===== config.mk =====
export PLATFORM = asap7
export DESIGN_NAME = spi_stack_router
export DESIGN_NICKNAME = d
export VERILOG_FILES = /design/src/rtl/spi_stack_router.sv
export SDC_FILE = /design/constraint.sdc
export NUM_CORES = 1
export LEC_CHECK = 0
export BUFFER_PORTS_ARGS = -buffer_cell BUFx2_ASAP7_75t_R
export CAP_MARGIN = 20
export CORE_UTILIZATION = 53
export CORNER = WC
export CTS_BUF_LIST = BUFx16f_ASAP7_75t_R
export DETAILED_ROUTE_END_ITERATION = 12
export HOLD_SLACK_MARGIN = 3.0
export PLACE_DENSITY = 0.75
export SLEW_MARGIN = 5
export SYNTH_ARGS = -nofsm -noshare
export SYNTH_HDL_FRONTEND = slang
export SYNTH_SLANG_ARGS = --single-unit

===== constraint.sdc =====
# times in ps, capacitances in fF
create_clock -name clk -period 670 [get_ports clk]
set_input_delay 67 -clock clk [delete_from_list [all_inputs] [get_ports clk]]
set_output_delay 67 -clock clk [all_outputs]
set_load 1 [all_outputs]

===== src/rtl/spi_stack_router.sv =====
// SPI minion front end that routes framed requests to nchan val/rdy channels (or loops
// them back) and returns channel-tagged responses through a round-robin arbiter.

module spi_stack_fifo #(
  parameter int W = 8,
  parameter int D = 2
) (
  input  logic         clk,
  input  logic         reset,
  input  logic         push,
  input  logic [W-1:0] din,
  input  logic         pop,
  output logic [W-1:0] dout,
  output logic         empty,
  output logic         full
);
  localparam int AW = (D > 1) ? $clog2(D) : 1;
  localparam int CW = $clog2(D + 1);

  logic [W-1:0]  mem [D];
  logic [AW-1:0] wptr, rptr;
  logic [CW-1:0] count;
  logic          do_push, do_pop;

  assign empty   = (count == '0);
  assign full    = (count == CW'(D));
  assign do_push = push & ~full;
  assign do_pop  = pop & ~empty;
  assign dout    = mem[rptr];

  function automatic logic [AW-1:0] next_ptr(input logic [AW-1:0] p);
    return (p == AW'(D - 1)) ? '0 : p + 1'b1;
  endfunction

  always_ff @(posedge clk or negedge reset) begin
    if (!reset) begin
      wptr  <= '0;
      rptr  <= '0;
      count <= '0;
    end else begin
      if (do_push) wptr <= next_ptr(wptr);
      if (do_pop)  rptr <= next_ptr(rptr);
      if (do_push && !do_pop)      count <= count + 1'b1;
      else if (!do_push && do_pop) count <= count - 1'b1;
    end
  end

  always_ff @(posedge clk) begin
    if (do_push) mem[wptr] <= din;
  end
endmodule

module spi_stack_router #(
  parameter  int nbits = 34,
  parameter  int nchan = 4,
  parameter  int depth = 2,
  localparam int cbits = $clog2(nchan),
  localparam int pbits = nbits - 2,
  localparam int dbits = pbits - cbits
) (
  input  logic                   clk,
  input  logic                   reset,
  input  logic [nchan-1:0]       loopthrough_sel,
  input  logic                   sclk,
  input  logic                   cs,
  input  logic                   mosi,
  output logic                   miso,
  output logic [nchan-1:0]       send_val,
  output logic [dbits-1:0]       send_msg,
  input  logic [nchan-1:0]       send_rdy,
  input  logic [nchan-1:0]       recv_val,
  input  logic [nchan*dbits-1:0] recv_msg,
  output logic [nchan-1:0]       recv_rdy,
  output logic                   frame_err
);
  localparam int abits = $clog2(nchan + 1);
  localparam int cntw  = $clog2(nbits + 2);
  localparam logic [cntw-1:0] CNT_FULL = cntw'(nbits);
  localparam logic [cntw-1:0] CNT_MAX  = cntw'(nbits + 1);

  logic [1:0]       sclk_sync, cs_sync, mosi_sync;
  logic             sclk_q, cs_q;
  logic             sclk_rise, sclk_fall, cs_fall, cs_rise;
  logic             in_frame, adv_val, adv_spc;
  logic [cntw-1:0]  bit_cnt;
  logic [nbits-1:0] rx_sr, tx_sr;
  logic             frame_end, cnt_ok, req_push, req_drop, resp_pop;

  logic             req_pop, req_empty, req_full;
  logic [pbits-1:0] req_head;
  logic [cbits-1:0] head_chan;
  logic             chan_bad, head_loop, loop_req, loop_gnt, err_disp;

  logic             resp_push, resp_empty, resp_full;
  logic [pbits-1:0] resp_din, resp_head;
  logic [nchan:0]   req_vec;
  logic [abits-1:0] rr_ptr, gnt_idx, arb_idx;
  logic [abits:0]   arb_sum;
  logic             gnt_any, xfer;

  // Pin synchronizers and edge detect
  always_ff @(posedge clk or negedge reset) begin
    if (!reset) begin
      sclk_sync <= '0;
      cs_sync   <= '0;
      mosi_sync <= '0;
      sclk_q    <= 1'b0;
      cs_q      <= 1'b0;
    end else begin
      sclk_sync <= {sclk_sync[0], sclk};
      cs_sync   <= {cs_sync[0], cs};
      mosi_sync <= {mosi_sync[0], mosi};
      sclk_q    <= sclk_sync[1];
      cs_q      <= cs_sync[1];
    end
  end

  assign sclk_rise = sclk_sync[1] & ~sclk_q;
  assign sclk_fall = ~sclk_sync[1] & sclk_q;
  // A cs fall needs cs_q high, so after reset nothing starts until cs has been seen high.
  assign cs_fall   = ~cs_sync[1] & cs_q;
  assign cs_rise   = cs_sync[1] & ~cs_q;

  // Frame engine
  always_ff @(posedge clk or negedge reset) begin
    if (!reset) begin
      in_frame <= 1'b0;
      bit_cnt  <= '0;
      tx_sr    <= '0;
      adv_val  <= 1'b0;
      adv_spc  <= 1'b0;
    end else if (cs_fall) begin
      in_frame <= 1'b1;
      bit_cnt  <= '0;
      tx_sr    <= {~resp_empty, ~req_full, resp_empty ? {pbits{1'b0}} : resp_head};
      adv_val  <= ~resp_empty;
      adv_spc  <= ~req_full;
    end else if (cs_rise) begin
      in_frame <= 1'b0;
    end else if (in_frame) begin
      if (sclk_rise && bit_cnt != CNT_MAX) bit_cnt <= bit_cnt + 1'b1;
      if (sclk_fall) tx_sr <= {tx_sr[nbits-2:0], 1'b0};
    end
  end

  always_ff @(posedge clk) begin
    if (in_frame && sclk_rise) rx_sr <= {rx_sr[nbits-2:0], mosi_sync[1]};
  end

  assign miso      = tx_sr[nbits-1];
  assign frame_end = cs_rise & in_frame;
  assign cnt_ok    = (bit_cnt == CNT_FULL);
  assign req_push  = frame_end & cnt_ok & rx_sr[nbits-1] & adv_spc;
  assign req_drop  = frame_end & cnt_ok & rx_sr[nbits-1] & ~adv_spc;
  assign resp_pop  = frame_end & cnt_ok & rx_sr[nbits-2] & adv_val;

  always_ff @(posedge clk or negedge reset) begin
    if (!reset) frame_err <= 1'b0;
    else        frame_err <= (frame_end & ~cnt_ok) | req_drop | err_disp;
  end

  spi_stack_fifo #(.W(pbits), .D(depth)) u_req_fifo (
    .clk(clk), .reset(reset), .push(req_push), .din(rx_sr[pbits-1:0]),
    .pop(req_pop), .dout(req_head), .empty(req_empty), .full(req_full)
  );

  // Request dispatch
  assign head_chan = req_head[pbits-1 -: cbits];
  assign send_msg  = req_head[dbits-1:0];
  assign chan_bad  = ({1'b0, head_chan} >= (cbits + 1)'(nchan));
  assign head_loop = loopthrough_sel[head_chan];
  assign loop_req  = ~req_empty & ~chan_bad & head_loop;

  always_comb begin
    send_val = '0;
    req_pop  = 1'b0;
    err_disp = 1'b0;
    if (!req_empty) begin
      if (chan_bad) begin
        req_pop  = 1'b1;
        err_disp = 1'b1;
      end else if (head_loop) begin
        req_pop = loop_gnt;
      end else begin
        send_val[head_chan] = 1'b1;
        req_pop             = send_rdy[head_chan];
      end
    end
  end

  // Round-robin response arbiter; index nchan is the loopback requester
  assign req_vec = {loop_req, recv_val};

  always_comb begin
    gnt_any = 1'b0;
    gnt_idx = '0;
    arb_sum = '0;
    arb_idx = '0;
    for (int k = 0; k <= nchan; k++) begin
      arb_sum = {1'b0, rr_ptr} + (abits + 1)'(k);
      if (arb_sum > (abits + 1)'(nchan)) arb_sum = arb_sum - (abits + 1)'(nchan + 1);
      arb_idx = arb_sum[abits-1:0];
      if (!gnt_any && req_vec[arb_idx]) begin
        gnt_any = 1'b1;
        gnt_idx = arb_idx;
      end
    end
  end

  assign xfer      = gnt_any & ~resp_full;
  assign resp_push = xfer;
  assign loop_gnt  = xfer & (gnt_idx == abits'(nchan));

  always_comb begin
    recv_rdy = '0;
    resp_din = req_head;
    for (int c = 0; c < nchan; c++) begin
      if (gnt_idx == abits'(c)) begin
        recv_rdy[c] = xfer;
        resp_din    = {cbits'(c), recv_msg[c*dbits +: dbits]};
      end
    end
  end

  always_ff @(posedge clk or negedge reset) begin
    if (!reset)    rr_ptr <= '0;
    else if (xfer) rr_ptr <= (gnt_idx == abits'(nchan)) ? '0 : gnt_idx + 1'b1;
  end

  spi_stack_fifo #(.W(pbits), .D(depth)) u_resp_fifo (
    .clk(clk), .reset(reset), .push(resp_push), .din(resp_din),
    .pop(resp_pop), .dout(resp_head), .empty(resp_empty), .full(resp_full)
  );
endmodule


==> impl_table.tex, run 1 <==
\begin{tabular}{lr}
\hline
Metric & Value \\
\hline
\multicolumn{2}{l}{\textbf{GRT}} \\
\quad Pin count of the biggest net entering global routing & 65 \\
\quad Overall routing resource usage & 11.93\% \\
\quad Global-route congestion overflow total & 0 \\
\quad Global-route wire length before repair & 6385 µm \\
\quad Vias in the first global route & 12097 \\
\multicolumn{2}{l}{\textbf{Logic synthesis}} \\
\quad Syn. warnings & 1 \\
\quad Flop and latch count out of synthesis & 225 \\
\quad Synthesized netlist cell count & 1308 \\
\quad Count of unique library cells instantiated by Yosys & 43 \\
\quad Main synth FF type & DFFHQNx1\_ASAP7\_75t\_R \\
\quad Proportion of synthesized chip area in sequential cells & 39.76\% \\
\quad Netlist area before placement & 178.9 µm² \\
\quad Average footprint of a synthesized cell & 0.1368 µm² \\
\quad Share of flip-flops with an asynchronous set or reset & 28.00\% \\
\multicolumn{2}{l}{\textbf{Layout}} \\
\quad Number of fillers in the final layout & 1720 \\
\quad Final Util & 63.60\% \\
\quad Post-layout nets & 1731 \\
\quad Most common library cell in the layout ignoring fill and taps & BUFx2\_ASAP7\_75t\_R \\
\quad Area Overhead vs Synth & 17.74\% \\
\quad Final std cell area, no fill & 210.6 µm² \\
\quad Most used cells in the layout excluding fill and tap cells & 241 x BUFx2\_ASAP7\_75t\_R, 167 x AOI21x1\_ASAP7\_75t\_R, 162 x DFFHQNx1\_ASAP7\_75t\_R \\
\quad Share of final-layout standard cells stronger than drive strength 1 & 44.01\% \\
\quad Antenna cell count & 0 \\
\multicolumn{2}{l}{\textbf{Setup path}} \\
\quad Kind of start point of the critical path & flop \\
\quad Worst setup EP type & output pin \\
\quad Worst Setup EP & recv\_rdy[0] \\
\quad Register-to-Register Path Depth & 16 \\
\quad Internal reg-to-reg setup slack & -71 ps \\
\quad Maximum fanout count along the critical path & 5 \\
\quad Worst EP arrival & 697 ps \\
\quad WP data required & 603 ps \\
\quad Crit Path Class & flop to output pin \\
\quad R2R Path Start & rr\_ptr[2] \\
\quad Capturing point of the worst reg2reg path & u\_req\_fifo.count[1] \\
\quad Setup crit start & rr\_ptr[2] \\
\multicolumn{2}{l}{\textbf{Floorplanning}} \\
\quad Starting Density & 54.02\% \\
\quad Die outline area & 415.0 µm² \\
\quad Die X-Extent & 20.37 µm \\
\quad Core area & 331.2 µm² \\
\quad Number of primary I/O pins & 177 \\
\quad Number of rows in the core area & 67 \\
\quad Height of the die & 20.37 µm \\
\multicolumn{2}{l}{\textbf{Route}} \\
\quad Via count & 13440 \\
\quad DR pass1 iterations & 4 \\
\quad Routed length per placed instance & 2.437 µm \\
\quad Average vias per placed instance & 7.742 \\
\quad Final antenna-violating net count & 0 \\
\quad First DRT Iteration DRCs & 338 \\
\quad Number of DRC violations after detailed routing & 0 \\
\quad Routed wire length & 4231 µm \\
\multicolumn{2}{l}{\textbf{Run}} \\
\quad Number of maximum-capacitance constraint violations & 0 \\
\multicolumn{2}{l}{\textbf{Placed design}} \\
\quad Placer congestion estimate & 0.5972 \\
\quad Number of buffers inserted by port buffering & 176 \\
\quad Cell area after placement & 198.4 µm² \\
\quad HPWL Detailed & 3104 µm \\
\multicolumn{2}{l}{\textbf{STA}} \\
\quad Worst Skew & 9.998 ps \\
\quad Least-Margin Pin Slew & 224.2 ps \\
\quad Fin. Hold Viols & 0 \\
\quad Final setup violation count & 74 \\
\quad Setup TNS & -3903 ps \\
\quad Max-slew violation total from the final report & 0 \\
\quad Worst Slack Setup Final & -93.86 ps \\
\quad Worst relative slew slack & 29.94\% \\
\quad Highest achievable clock rate & 1309 MHz \\
\quad Worst hold slack across all endpoints & 4.356 ps \\
\quad Unrepaired setup endpoints after global routing & yes \\
\quad Clock period minus final worst setup slack & 763.9 ps \\
\quad Share of the cycle needed by the critical path after routing & 114.0\% \\
\multicolumn{2}{l}{\textbf{CTS}} \\
\quad Clock buffers created by TritonCTS & 14 \\
\quad Clock-pin slew on the worst setup and hold paths & 24 ps \\
\quad H-tree Lvls & 1 \\
\quad Worst-skew pair later-pin latency & 95 ps \\
\quad Clock tree buffer depth & 3 \\
\quad TritonCTS clock tree & done \\
\quad Clock root buffer & BUFx16f\_ASAP7\_75t\_R \\
\quad \# clock sinks & 225 \\
\multicolumn{2}{l}{\textbf{Outcome}} \\
\quad Violated checks & setup timing \\
\quad Status & finished, violations left \\
\multicolumn{2}{l}{\textbf{Pwr}} \\
\quad Peak supply drop & 0.004651 V \\
\quad Power per unit of standard cell area & 10350 nW/µm² \\
\quad LEAKAGE & 2506 nW \\
\multicolumn{2}{l}{\textbf{Worst hold path}} \\
\quad Path category of the worst min-delay check & input pin to asynchronous set/reset pin \\
\hline
\end{tabular}
[repair_timing]
action                                 CTS  global route
pin swaps                               20            29
setup endpoints to repair               73            75
gates cloned                             2             8
endpoints found under the hold margin    3             0
hold buffers                             6             0
gates resized for setup                 27            59
setup buffers                           12            18
[cells by family after synthesis]
family / synth area share, %
AO/OA/AOI/OAI: 34.65
buffers and inverters: 7.018
other: 0.02445
XOR/XNOR: 1.263
AND/OR/NAND/NOR: 17.29
flip-flops: 39.76
[flip-flops by register name (all words and copies together) (netlist names)]
| name | count |
|---|---|
| u_req_fifo.mem | 64 |
| u_resp_fifo.mem | 64 |
| rx_sr | 34 |
| tx_sr | 34 |
| bit_cnt | 6 |
| rr_ptr | 3 |
| cs_sync | 2 |
| mosi_sync | 2 |
| sclk_sync | 2 |
| u_req_fifo.count | 2 |
| u_resp_fifo.count | 2 |
| adv_spc | 1 |
| adv_val | 1 |
| cs_q | 1 |
| frame_err | 1 |
| in_frame | 1 |
| sclk_q | 1 |
| u_req_fifo.rptr | 1 |
| u_req_fifo.wptr | 1 |
| u_resp_fifo.rptr | 1 |
| u_resp_fifo.wptr | 1 |
[worst min path at each step]
stage	from	to	slack, ps	cells after the start
after CTS	reset	rr_ptr[2]	6	1
after detailed placement	mosi_sync[0]	mosi_sync[1]	68	1
after floorplan	reset	adv_spc	39	0
after global routing	reset	rr_ptr[2]	7	1
final	reset	rr_ptr[2]	4	1
after global placement	mosi_sync[0]	mosi_sync[1]	68	1
[cell usage after synthesis (2+ instances only)]
| master | count | area share (%) |
|---|---|---|
| AOI221x1_ASAP7_75t_R | 2 | 0.23 |
| AND2x2_ASAP7_75t_R | 122 | 6.0 |
| AND4x1_ASAP7_75t_R | 4 | 0.23 |
| INVx1_ASAP7_75t_R | 93 | 2.3 |
| AO21x1_ASAP7_75t_R | 121 | 5.9 |
| OR4x1_ASAP7_75t_R | 8 | 0.46 |
| NAND2x1_ASAP7_75t_R | 81 | 4.0 |
| NOR2x1_ASAP7_75t_R | 11 | 0.54 |
| OR3x1_ASAP7_75t_R | 16 | 0.78 |
| AOI22x1_ASAP7_75t_R | 2 | 0.16 |
| DFFASRHQNx1_ASAP7_75t_R | 63 | 13 |
| OR2x2_ASAP7_75t_R | 7 | 0.34 |
| DFFHQNx1_ASAP7_75t_R | 162 | 26 |
| OA22x2_ASAP7_75t_R | 30 | 2.4 |
| BUFx2_ASAP7_75t_R | 90 | 3.7 |
| NAND3x1_ASAP7_75t_R | 3 | 0.27 |
| BUFx6f_ASAP7_75t_R | 10 | 0.82 |
| AND3x1_ASAP7_75t_R | 83 | 4.1 |
| XOR2x2_ASAP7_75t_R | 4 | 0.36 |
| XNOR2x2_ASAP7_75t_R | 9 | 0.81 |
| AO32x1_ASAP7_75t_R | 3 | 0.20 |
| NOR3x1_ASAP7_75t_R | 4 | 0.36 |
| AOI21x1_ASAP7_75t_R | 167 | 11 |
| OA21x2_ASAP7_75t_R | 84 | 4.8 |
| OAI21x1_ASAP7_75t_R | 9 | 0.59 |
| BUFx3_ASAP7_75t_R | 4 | 0.20 |
| INVx2_ASAP7_75t_R | 2 | 0.065 |
| AOI211x1_ASAP7_75t_R | 3 | 0.29 |
| AO31x2_ASAP7_75t_R | 2 | 0.26 |
| AO221x1_ASAP7_75t_R | 6 | 0.49 |
| OA211x2_ASAP7_75t_R | 62 | 4.0 |
| OA221x2_ASAP7_75t_R | 30 | 3.9 |
[power by group]
part	switching, mW	internal [mW]	leakage, nW	total [mW]
logic	0.653	0.777	1700	1.43
registers	0.0524	0.459	691	0.512
clock network	0.111	0.125	115	0.236
[worst max-delay path, cell delays in order (launching register included)]
cell and delay (ps):
DFFASRHQNx1_ASAP7_75t_R 125, XNOR2x1_ASAP7_75t_R 57, AND3x1_ASAP7_75t_R 36, OR3x1_ASAP7_75t_R 49
AO221x1_ASAP7_75t_R 55, AOI21x1_ASAP7_75t_R 44, NOR3x2_ASAP7_75t_R 40, AO221x2_ASAP7_75t_R 67
OR3x2_ASAP7_75t_R 58, BUFx6f_ASAP7_75t_R 31, NOR2x2_ASAP7_75t_R 12, BUFx3_ASAP7_75t_R 25
[per-stage QoR]
| stage | instances | power, mW | setup slack (ps) |
|---|---|---|---|
| floorplan | 1370 | 1.535 | 2.526 |
| global placement | 1668 | 1.732 | -12.33 |
| detailed placement | 1668 | 1.739 | -26.80 |
| CTS | 1712 | 2.033 | -98.18 |
| global route | 1736 | 2.241 | -109.1 |
| finish | 1736 | 2.181 | -93.86 |
[per-layer routing]
layer / GRT usage (%) / up-vias / wire length (µm)
M7: 0 / - / 0
M6: 0 / 0 / 0
M3: 23.78 / 871 / 2029
M5: 3.752 / 0 / 244
M4: 1.761 / 185 / 391
M2: 28.91 / 7296 / 1566
M1: - / 5088 / -
[final cells by class]
class | instances | area (µm²) | area share (%)
multi-input combinational | 883 | 95.85 | 45.51
sequential | 225 | 71.12 | 33.77
tie | 63 | 2.756 | 1.308
clock inverter | 9 | 0.6415 | 0.3046
inverter | 95 | 4.243 | 2.015
clock buffer | 15 | 4.811 | 2.285
timing repair buffer | 312 | 27.28 | 12.95
tap | 134 | 3.907 | 1.855
Note: power is estimated with default switching activity, not from simulation.
==> run 2, diff against run 1 <==
SYNTH_HIERARCHICAL = 1   (was default)
SYNTH_MINIMUM_KEEP_SIZE = 0   (was default)
==> impl_table.tex, run 2 <==
\begin{tabular}{lr}
\hline
Metric & Value \\
\hline
\multicolumn{2}{l}{\textbf{Outcome}} \\
\quad Status & finished, violations left \\
\quad Violated checks & setup timing \\
\multicolumn{2}{l}{\textbf{Layout}} \\
\quad Area Overhead vs Synth & 17.54\% \\
\quad Post-layout nets & 1837 \\
\quad Final std cell area, no fill & 211.4 µm² \\
\quad Final Util & 63.64\% \\
\quad Share of final-layout standard cells stronger than drive strength 1 & 46.34\% \\
\quad Largest registers ranked by flip-flop count & u\_req\_fifo/mem: 64 flops, u\_resp\_fifo/mem: 64 flops \\
\quad Area taken by multi-input logic gates & 91.36 µm² \\
\quad Antenna cell count & 0 \\
\quad Most used cells in the layout excluding fill and tap cells & 253 x BUFx2\_ASAP7\_75t\_R, 197 x OA21x2\_ASAP7\_75t\_R, 170 x NAND2x1\_ASAP7\_75t\_R \\
\quad Number of fillers in the final layout & 1787 \\
\quad Most common library cell in the layout ignoring fill and taps & BUFx2\_ASAP7\_75t\_R \\
\quad Storage element area & 71.12 µm² \\
\multicolumn{2}{l}{\textbf{Setup path}} \\
\quad Crit Path Class & flop to flop \\
\quad Stage delay of the slowest cell on the critical path & 110 ps \\
\quad Worst-path cell with the longest stage delay & DFFASRHQNx1\_ASAP7\_75t\_R \\
\quad List of cells traversed by the critical path & NAND2x1 > OA21x2 > INVx2 > AO21x1 > AO22x2 > AO32x1 > AND5x1 > AO32x1 > OR3x2 > BUFx6f > BUFx12f > OR4x1 > OA211x2 > OA21x2 > AO21x2 \\
\quad Maximum fanout count along the critical path & 7 \\
\quad Kind of start point of the critical path & flop \\
\quad Worst setup EP type & flop \\
\quad WP data required & 759 ps \\
\quad Worst EP arrival & 892 ps \\
\multicolumn{2}{l}{\textbf{STA}} \\
\quad Highest achievable clock rate & 1245 MHz \\
\quad Worst Skew & 8.481 ps \\
\quad Least-Margin Pin Slew & 249.8 ps \\
\quad Clock period minus final worst setup slack & 802.9 ps \\
\quad Fin. Hold Viols & 0 \\
\quad Share of the cycle needed by the critical path after routing & 119.8\% \\
\quad Worst relative slew slack & 21.95\% \\
\quad Final setup violation count & 72 \\
\quad Unrepaired setup endpoints after global routing & yes \\
\quad Max-slew violation total from the final report & 0 \\
\quad Setup TNS & -8525 ps \\
\quad Worst Slack Setup Final & -132.9 ps \\
\multicolumn{2}{l}{\textbf{CTS}} \\
\quad Clock-pin slew on the worst setup and hold paths & 21 ps \\
\quad TritonCTS clock tree & done \\
\quad Clock root buffer & BUFx16f\_ASAP7\_75t\_R \\
\quad Worst-skew pair later-pin latency & 96 ps \\
\quad H-tree Lvls & 1 \\
\quad Clock buffers created by TritonCTS & 15 \\
\quad \# clock sinks & 225 \\
\quad Clock tree buffer depth & 3 \\
\multicolumn{2}{l}{\textbf{Logic synthesis}} \\
\quad Most instantiated library cell after synthesis & OA21x2\_ASAP7\_75t\_R \\
\quad Post-synth top area share & 26.27\% \\
\quad Share of flip-flops with an asynchronous set or reset & 28.00\% \\
\quad Synthesized netlist cell count & 1395 \\
\quad Netlist area before placement & 179.8 µm² \\
\quad Synth cell count leaders & 197 x OA21x2\_ASAP7\_75t\_R, 171 x NAND2x1\_ASAP7\_75t\_R, 162 x DFFHQNx1\_ASAP7\_75t\_R, 158 x INVx1\_ASAP7\_75t\_R, 75 x OR3x1\_ASAP7\_75t\_R \\
\quad Syn. warnings & 34 \\
\quad Flop and latch count out of synthesis & 225 \\
\quad Main area contributors after synthesis & DFFHQNx1\_ASAP7\_75t\_R 26\%, DFFASRHQNx1\_ASAP7\_75t\_R 13\%, OA21x2\_ASAP7\_75t\_R 11\%, NAND2x1\_ASAP7\_75t\_R 8.3\%, OA211x2\_ASAP7\_75t\_R 4.7\% \\
\quad Main synth FF type & DFFHQNx1\_ASAP7\_75t\_R \\
\quad Proportion of synthesized chip area in sequential cells & 39.55\% \\
\quad Average footprint of a synthesized cell & 0.1289 µm² \\
\quad Library cell occupying the most area in the post-synthesis netlist & DFFHQNx1\_ASAP7\_75t\_R \\
\quad Count of unique library cells instantiated by Yosys & 44 \\
\multicolumn{2}{l}{\textbf{Floorplanning}} \\
\quad Number of primary I/O pins & 177 \\
\quad Die outline area & 417.0 µm² \\
\quad Height of the die & 20.42 µm \\
\quad Die X-Extent & 20.42 µm \\
\quad Number of rows in the core area & 67 \\
\quad Core area & 332.1 µm² \\
\quad Starting Density & 54.14\% \\
\multicolumn{2}{l}{\textbf{Route}} \\
\quad Number of DRC violations after detailed routing & 0 \\
\quad Routed length on M4 & 301 µm \\
\quad DR pass1 iterations & 4 \\
\quad Routed length per placed instance & 2.146 µm \\
\quad Average vias per placed instance & 7.343 \\
\quad Routed wire length & 3955 µm \\
\quad Via count & 13534 \\
\quad Final antenna-violating net count & 0 \\
\quad First DRT Iteration DRCs & 321 \\
\quad M2 Wirelength & 1499 µm \\
\quad Wire length on M3 & 1933 µm \\
\multicolumn{2}{l}{\textbf{Pwr}} \\
\quad Part of the power in the clock network & 11.7\% \\
\quad Peak supply drop & 0.004866 V \\
\quad Part of the total power dissipated in combinational logic & 62.9\% \\
\quad LEAKAGE & 2556 nW \\
\quad Internal Power & 1.308 mW \\
\quad Power per unit of standard cell area & 9792 nW/µm² \\
\quad Portion of total power attributed to sequential cells & 25.4\% \\
\quad Proportion of total power due to net switching & 36.67\% \\
\quad Net switching power & 0.7590 mW \\
\multicolumn{2}{l}{\textbf{GRT}} \\
\quad Pin count of the biggest net entering global routing & 51 \\
\quad Global-route congestion overflow total & 0 \\
\quad Vias in the first global route & 12525 \\
\quad Overall routing resource usage & 11.18\% \\
\quad Global-route wire length before repair & 6081 µm \\
\multicolumn{2}{l}{\textbf{Placed design}} \\
\quad Placer congestion estimate & 0.5896 \\
\quad Cell area after placement & 200.3 µm² \\
\quad Number of buffers inserted by port buffering & 176 \\
\quad HPWL Detailed & 2916 µm \\
\multicolumn{2}{l}{\textbf{Run}} \\
\quad Number of maximum-capacitance constraint violations & 0 \\
\multicolumn{2}{l}{\textbf{Worst hold path}} \\
\quad Path category of the worst min-delay check & input pin to asynchronous set/reset pin \\
\hline
\end{tabular}
==> run 2: changes by cell type after synthesis, moves of 30 or more <==
cell / delta
AOI21x1_ASAP7_75t_R: -130
OA21x2_ASAP7_75t_R: +113
AND2x2_ASAP7_75t_R: -95
NAND2x1_ASAP7_75t_R: +90
AO21x1_ASAP7_75t_R: -81
INVx1_ASAP7_75t_R: +65
NOR2x1_ASAP7_75t_R: +61
AND3x1_ASAP7_75t_R: -59
OR3x1_ASAP7_75t_R: +59
AO21x2_ASAP7_75t_R: +57
OA221x2_ASAP7_75t_R: -30
==> run 2: power by group through the flow <==
stage               combinational (mW)  sequential (mW)  clock (mW)
CTS                               1.22            0.526       0.243
global route                      1.35            0.531       0.253
global placement                  1.14            0.533           0
detailed placement                1.15            0.534           0
floorplan                         1.01            0.525           0
finish                            1.30            0.526       0.242
==> run 2: per-layer routing <==
metal	GRT usage (%)	share of wire, %
M2	26.15	38
M3	22.81	49
M4	1.941	7.6
M5	3.575	5.5
M6	0	0
M7	0	0
==> run 2: path summary, 6_finish.rpt <==
kind,startpoint,end,slack [ps],cells after the start
min in group clk,cs,cs_sync[0],24,3
max,u_req_fifo/rptr,u_resp_fifo/mem[0][9],-133,15
min,reset,mosi_sync[0],5,2
min reg2reg,cs_sync[0],cs_sync[1],68,1
max in group asynchronous,reset,u_resp_fifo/wptr,486,3
max reg2reg,u_req_fifo/rptr,u_resp_fifo/mem[0][9],-133,15
==> run 2: area by class of cell <==
type	count	area share (%)
Sequential cell	225	33.65
Tap cell	134	1.849
Tie cell	63	1.304
Clock inverter	11	0.5449
Clock buffer	15	2.276
Multi-Input combinational cell	895	43.22
Timing Repair Buffer	337	13.73
Inverter	163	3.428
==> run 2: what timing repair did <==
action                                  in CTS  in global routing
endpoints found under the hold margin       30                  0
pin swaps                                   17                 19
endpoints found under the setup margin      73                 74
setup buffers                               12                  8
gates cloned                                 2                  4
resized for setup                           33                 36
hold buffers                                 7                  0
==> run 2: cells by family (layout without fill, tap and decap cells) <==
| group | count (synthesis) | count (layout) | synth area share, % |
|---|---|---|---|
| AOI/OAI and AO/OA | 467 | 467 | 28.68 |
| xor gates and xnor gates | 7 | 7 | 0.6243 |
| buffers and inverters | 272 | 526 | 10.12 |
| DFF | 225 | 225 | 39.55 |
| other | 3 | 63 | 0.07297 |
| and+or+nand+nor | 421 | 421 | 20.96 |
==> run 2: critical path: cells and delay by family, from the launching register on <==
kind | cells | cell delay [ps]
DFF | 1 | 110
and+or+nand+nor | 4 | 191
buffers and inverters | 3 | 89
AOI/OAI and AO/OA | 8 | 402
==> run 2: metrics by stage <==
stage / hold slack [ps] / instances / setup WS, ps / power (mW)
global placement: 68.15 / 1785 / -94.75 / 1.676
detailed placement: 68.60 / 1785 / -105.5 / 1.687
floorplan: 38.75 / 1455 / -163.5 / 1.534
CTS: 7.033 / 1832 / -132.5 / 1.990
global route: 8.119 / 1843 / -151.1 / 2.133
finish: 5.176 / 1843 / -132.9 / 2.070
==> run 3, diff against run 2 <==
RECOVER_POWER = 25   (was default)
==> impl_table.tex, run 3 (synthesis results as in run 2) <==
\begin{tabular}{lr}
\hline
Metric & Value \\
\hline
\multicolumn{2}{l}{\textbf{Outcome}} \\
\quad Status & finished, violations left \\
\quad Violated checks & setup timing \\
\multicolumn{2}{l}{\textbf{Route}} \\
\quad Routed length per placed instance & 2.151 µm \\
\quad Final antenna-violating net count & 0 \\
\quad Via count & 13522 \\
\quad DR pass1 iterations & 4 \\
\quad Average vias per placed instance & 7.337 \\
\quad Routed wire length & 3965 µm \\
\quad First DRT Iteration DRCs & 322 \\
\quad Number of DRC violations after detailed routing & 0 \\
\multicolumn{2}{l}{\textbf{STA}} \\
\quad Fin. Hold Viols & 0 \\
\quad Unrepaired setup endpoints after global routing & yes \\
\quad Worst relative slew slack & 19.02\% \\
\quad Highest achievable clock rate & 1245 MHz \\
\quad Clock period minus final worst setup slack & 803.0 ps \\
\quad Max-slew violation total from the final report & 0 \\
\quad Worst Skew & 8.473 ps \\
\quad Least-Margin Pin Slew & 259.1 ps \\
\quad Final setup violation count & 72 \\
\quad Setup TNS & -8564 ps \\
\quad Worst Slack Setup Final & -133.0 ps \\
\quad Share of the cycle needed by the critical path after routing & 119.9\% \\
\multicolumn{2}{l}{\textbf{Placed design}} \\
\quad Placer congestion estimate & 0.5896 \\
\quad HPWL Detailed & 2916 µm \\
\quad Placed cell count & 1785 \\
\quad Worst slack at placement & -105.5 ps \\
\quad Number of buffers inserted by port buffering & 176 \\
\multicolumn{2}{l}{\textbf{Pwr}} \\
\quad Power per unit of standard cell area & 9798 nW/µm² \\
\quad Total power after layout & 2.071 mW \\
\quad LEAKAGE & 2555 nW \\
\quad Peak supply drop & 0.004872 V \\
\multicolumn{2}{l}{\textbf{Floorplanning}} \\
\quad Starting Density & 54.14\% \\
\quad Number of primary I/O pins & 177 \\
\quad Height of the die & 20.42 µm \\
\quad Core area & 332.1 µm² \\
\quad Die outline area & 417.0 µm² \\
\quad Die X-Extent & 20.42 µm \\
\quad Number of rows in the core area & 67 \\
\multicolumn{2}{l}{\textbf{GRT}} \\
\quad Pin count of the biggest net entering global routing & 51 \\
\quad Global-route congestion overflow total & 0 \\
\quad Overall routing resource usage & 11.18\% \\
\quad Global-route wire length before repair & 6081 µm \\
\quad Vias in the first global route & 12525 \\
\multicolumn{2}{l}{\textbf{Layout}} \\
\quad Most common library cell in the layout ignoring fill and taps & BUFx2\_ASAP7\_75t\_R \\
\quad Largest registers ranked by flip-flop count & u\_req\_fifo/mem: 64 flops, u\_resp\_fifo/mem: 64 flops \\
\quad Post-layout nets & 1837 \\
\quad Number of fillers in the final layout & 1787 \\
\quad Antenna cell count & 0 \\
\quad Most used cells in the layout excluding fill and tap cells & 255 x BUFx2\_ASAP7\_75t\_R, 197 x OA21x2\_ASAP7\_75t\_R, 170 x NAND2x1\_ASAP7\_75t\_R \\
\quad Area Overhead vs Synth & 17.53\% \\
\quad Number of non-filler instances in the completed layout & 1843 \\
\quad Share of final-layout standard cells stronger than drive strength 1 & 46.34\% \\
\multicolumn{2}{l}{\textbf{Worst hold path}} \\
\quad Min-Delay Startpoint & cs \\
\quad End point of the worst hold path & cs\_sync[0] \\
\quad Hold depth & 3 \\
\quad Path category of the worst min-delay check & input pin to flop \\
\multicolumn{2}{l}{\textbf{Setup path}} \\
\quad Crit Path Class & flop to flop \\
\quad Register-to-Register Path Depth & 15 \\
\quad Worst-path cell with the longest stage delay & DFFASRHQNx1\_ASAP7\_75t\_R \\
\quad Capturing point of the worst reg2reg path & u\_resp\_fifo/mem[0][9] \\
\quad Internal reg-to-reg setup slack & -133 ps \\
\quad Stage delay of the slowest cell on the critical path & 110 ps \\
\quad Maximum fanout count along the critical path & 7 \\
\quad Worst setup EP type & flop \\
\quad R2R Path Start & u\_req\_fifo/rptr \\
\quad Largest delay contributor family on the critical path & compound AO/OA/AOI/OAI gates \\
\quad WP data required & 759 ps \\
\quad Combined buffer and inverter count along the critical path & 3 \\
\quad Worst EP arrival & 892 ps \\
\quad List of cells traversed by the critical path & NAND2x1 > OA21x2 > INVx2 > AO21x2 > AO22x2 > AO32x1 > AND5x1 > AO32x1 > OR3x2 > BUFx6f > BUFx12f > OR4x1 > OA211x2 > OA21x2 > AO21x2 \\
\quad Kind of start point of the critical path & flop \\
\multicolumn{2}{l}{\textbf{CTS}} \\
\quad \# clock sinks & 225 \\
\quad Clock tree buffer depth & 3 \\
\quad Clock-pin slew on the worst setup and hold paths & 24 ps \\
\quad Worst-skew pair later-pin latency & 96 ps \\
\quad H-tree Lvls & 1 \\
\quad Clock root buffer & BUFx16f\_ASAP7\_75t\_R \\
\quad TritonCTS clock tree & done \\
\quad Clock buffers created by TritonCTS & 15 \\
\multicolumn{2}{l}{\textbf{Run}} \\
\quad Number of maximum-capacitance constraint violations & 0 \\
\hline
\end{tabular}
-- run 3: area by class of cell --
class,count,area (µm²),share of cell area [%]
clock buffers,15,4.811,2.276
tie cells,63,2.756,1.304
flip-flops and latches,225,71.12,33.65
inverters,163,7.246,3.429
repair buffers,337,29.00,13.72
multi-input cells,895,91.36,43.23
clock inverters,11,1.152,0.5450
well taps,134,3.907,1.849
-- run 3: worst max-delay path by stage --
stage,endpoint,startpoint,slack (ps),cells past startpoint
global placement,u_resp_fifo/mem[1][12],u_req_fifo/rptr,-95,16
finish,u_resp_fifo/mem[0][9],u_req_fifo/rptr,-133,15
detailed placement,u_resp_fifo/mem[1][10],u_req_fifo/rptr,-106,14
CTS,recv_rdy[3],u_req_fifo/rptr,-132,12
floorplan,u_resp_fifo/mem[1][20],u_req_fifo/rptr,-163,17
global route,recv_rdy[0],u_req_fifo/rptr,-151,14
-- run 3: what timing repair did --
action / CTS / global route
hold buffers: 7 / 0
cloned: 2 / 4
endpoints found under the setup margin: 73 / 74
pin swaps: 17 / 19
gates resized for setup: 33 / 36
hold endpoints to repair: 30 / 0
setup buffers: 12 / 8
-- run 3: stage by stage --
step | hold WS, ps | utilization [%] | area [µm²]
after global placement | 68.15 | 60.32 | 200.3
after floorplan | 38.75 | - | 183.6
after CTS | 7.033 | 62.98 | 209.2
after global routing | 20.57 | 63.63 | 211.4
after detailed placement | 68.60 | 60.32 | 200.3
final | 23.63 | 63.63 | 211.4
-- run 3: worst reg2reg max path, stage delays in order (launching register included) --
cell                     delay (ps)
DFFASRHQNx1_ASAP7_75t_R         110
NAND2x1_ASAP7_75t_R              26
OA21x2_ASAP7_75t_R               46
INVx2_ASAP7_75t_R                18
AO21x2_ASAP7_75t_R               40
AO22x2_ASAP7_75t_R               55
AO32x1_ASAP7_75t_R               60
AND5x1_ASAP7_75t_R               49
AO32x1_ASAP7_75t_R               66
OR3x2_ASAP7_75t_R                67
BUFx6f_ASAP7_75t_R               40
BUFx12f_ASAP7_75t_R              34
OR4x1_ASAP7_75t_R                50
OA211x2_ASAP7_75t_R              56
OA21x2_ASAP7_75t_R               42
AO21x2_ASAP7_75t_R               38
-- run 3: power by group --
group | internal [mW] | switching (mW)
registers | 0.462 | 0.0632
clock network | 0.127 | 0.115
logic | 0.719 | 0.582
total | 1.31 | 0.760
-- run 3: metal layers --
metal / global-route usage, % / up-vias / wire length, µm
M6: 0 / 0 / 0
M7: 0 / - / 0
M2: 26.15 / 7325 / 1502
M4: 1.941 / 182 / 302
M1: - / 5254 / -
M5: 3.575 / 0 / 222
M3: 22.81 / 761 / 1937
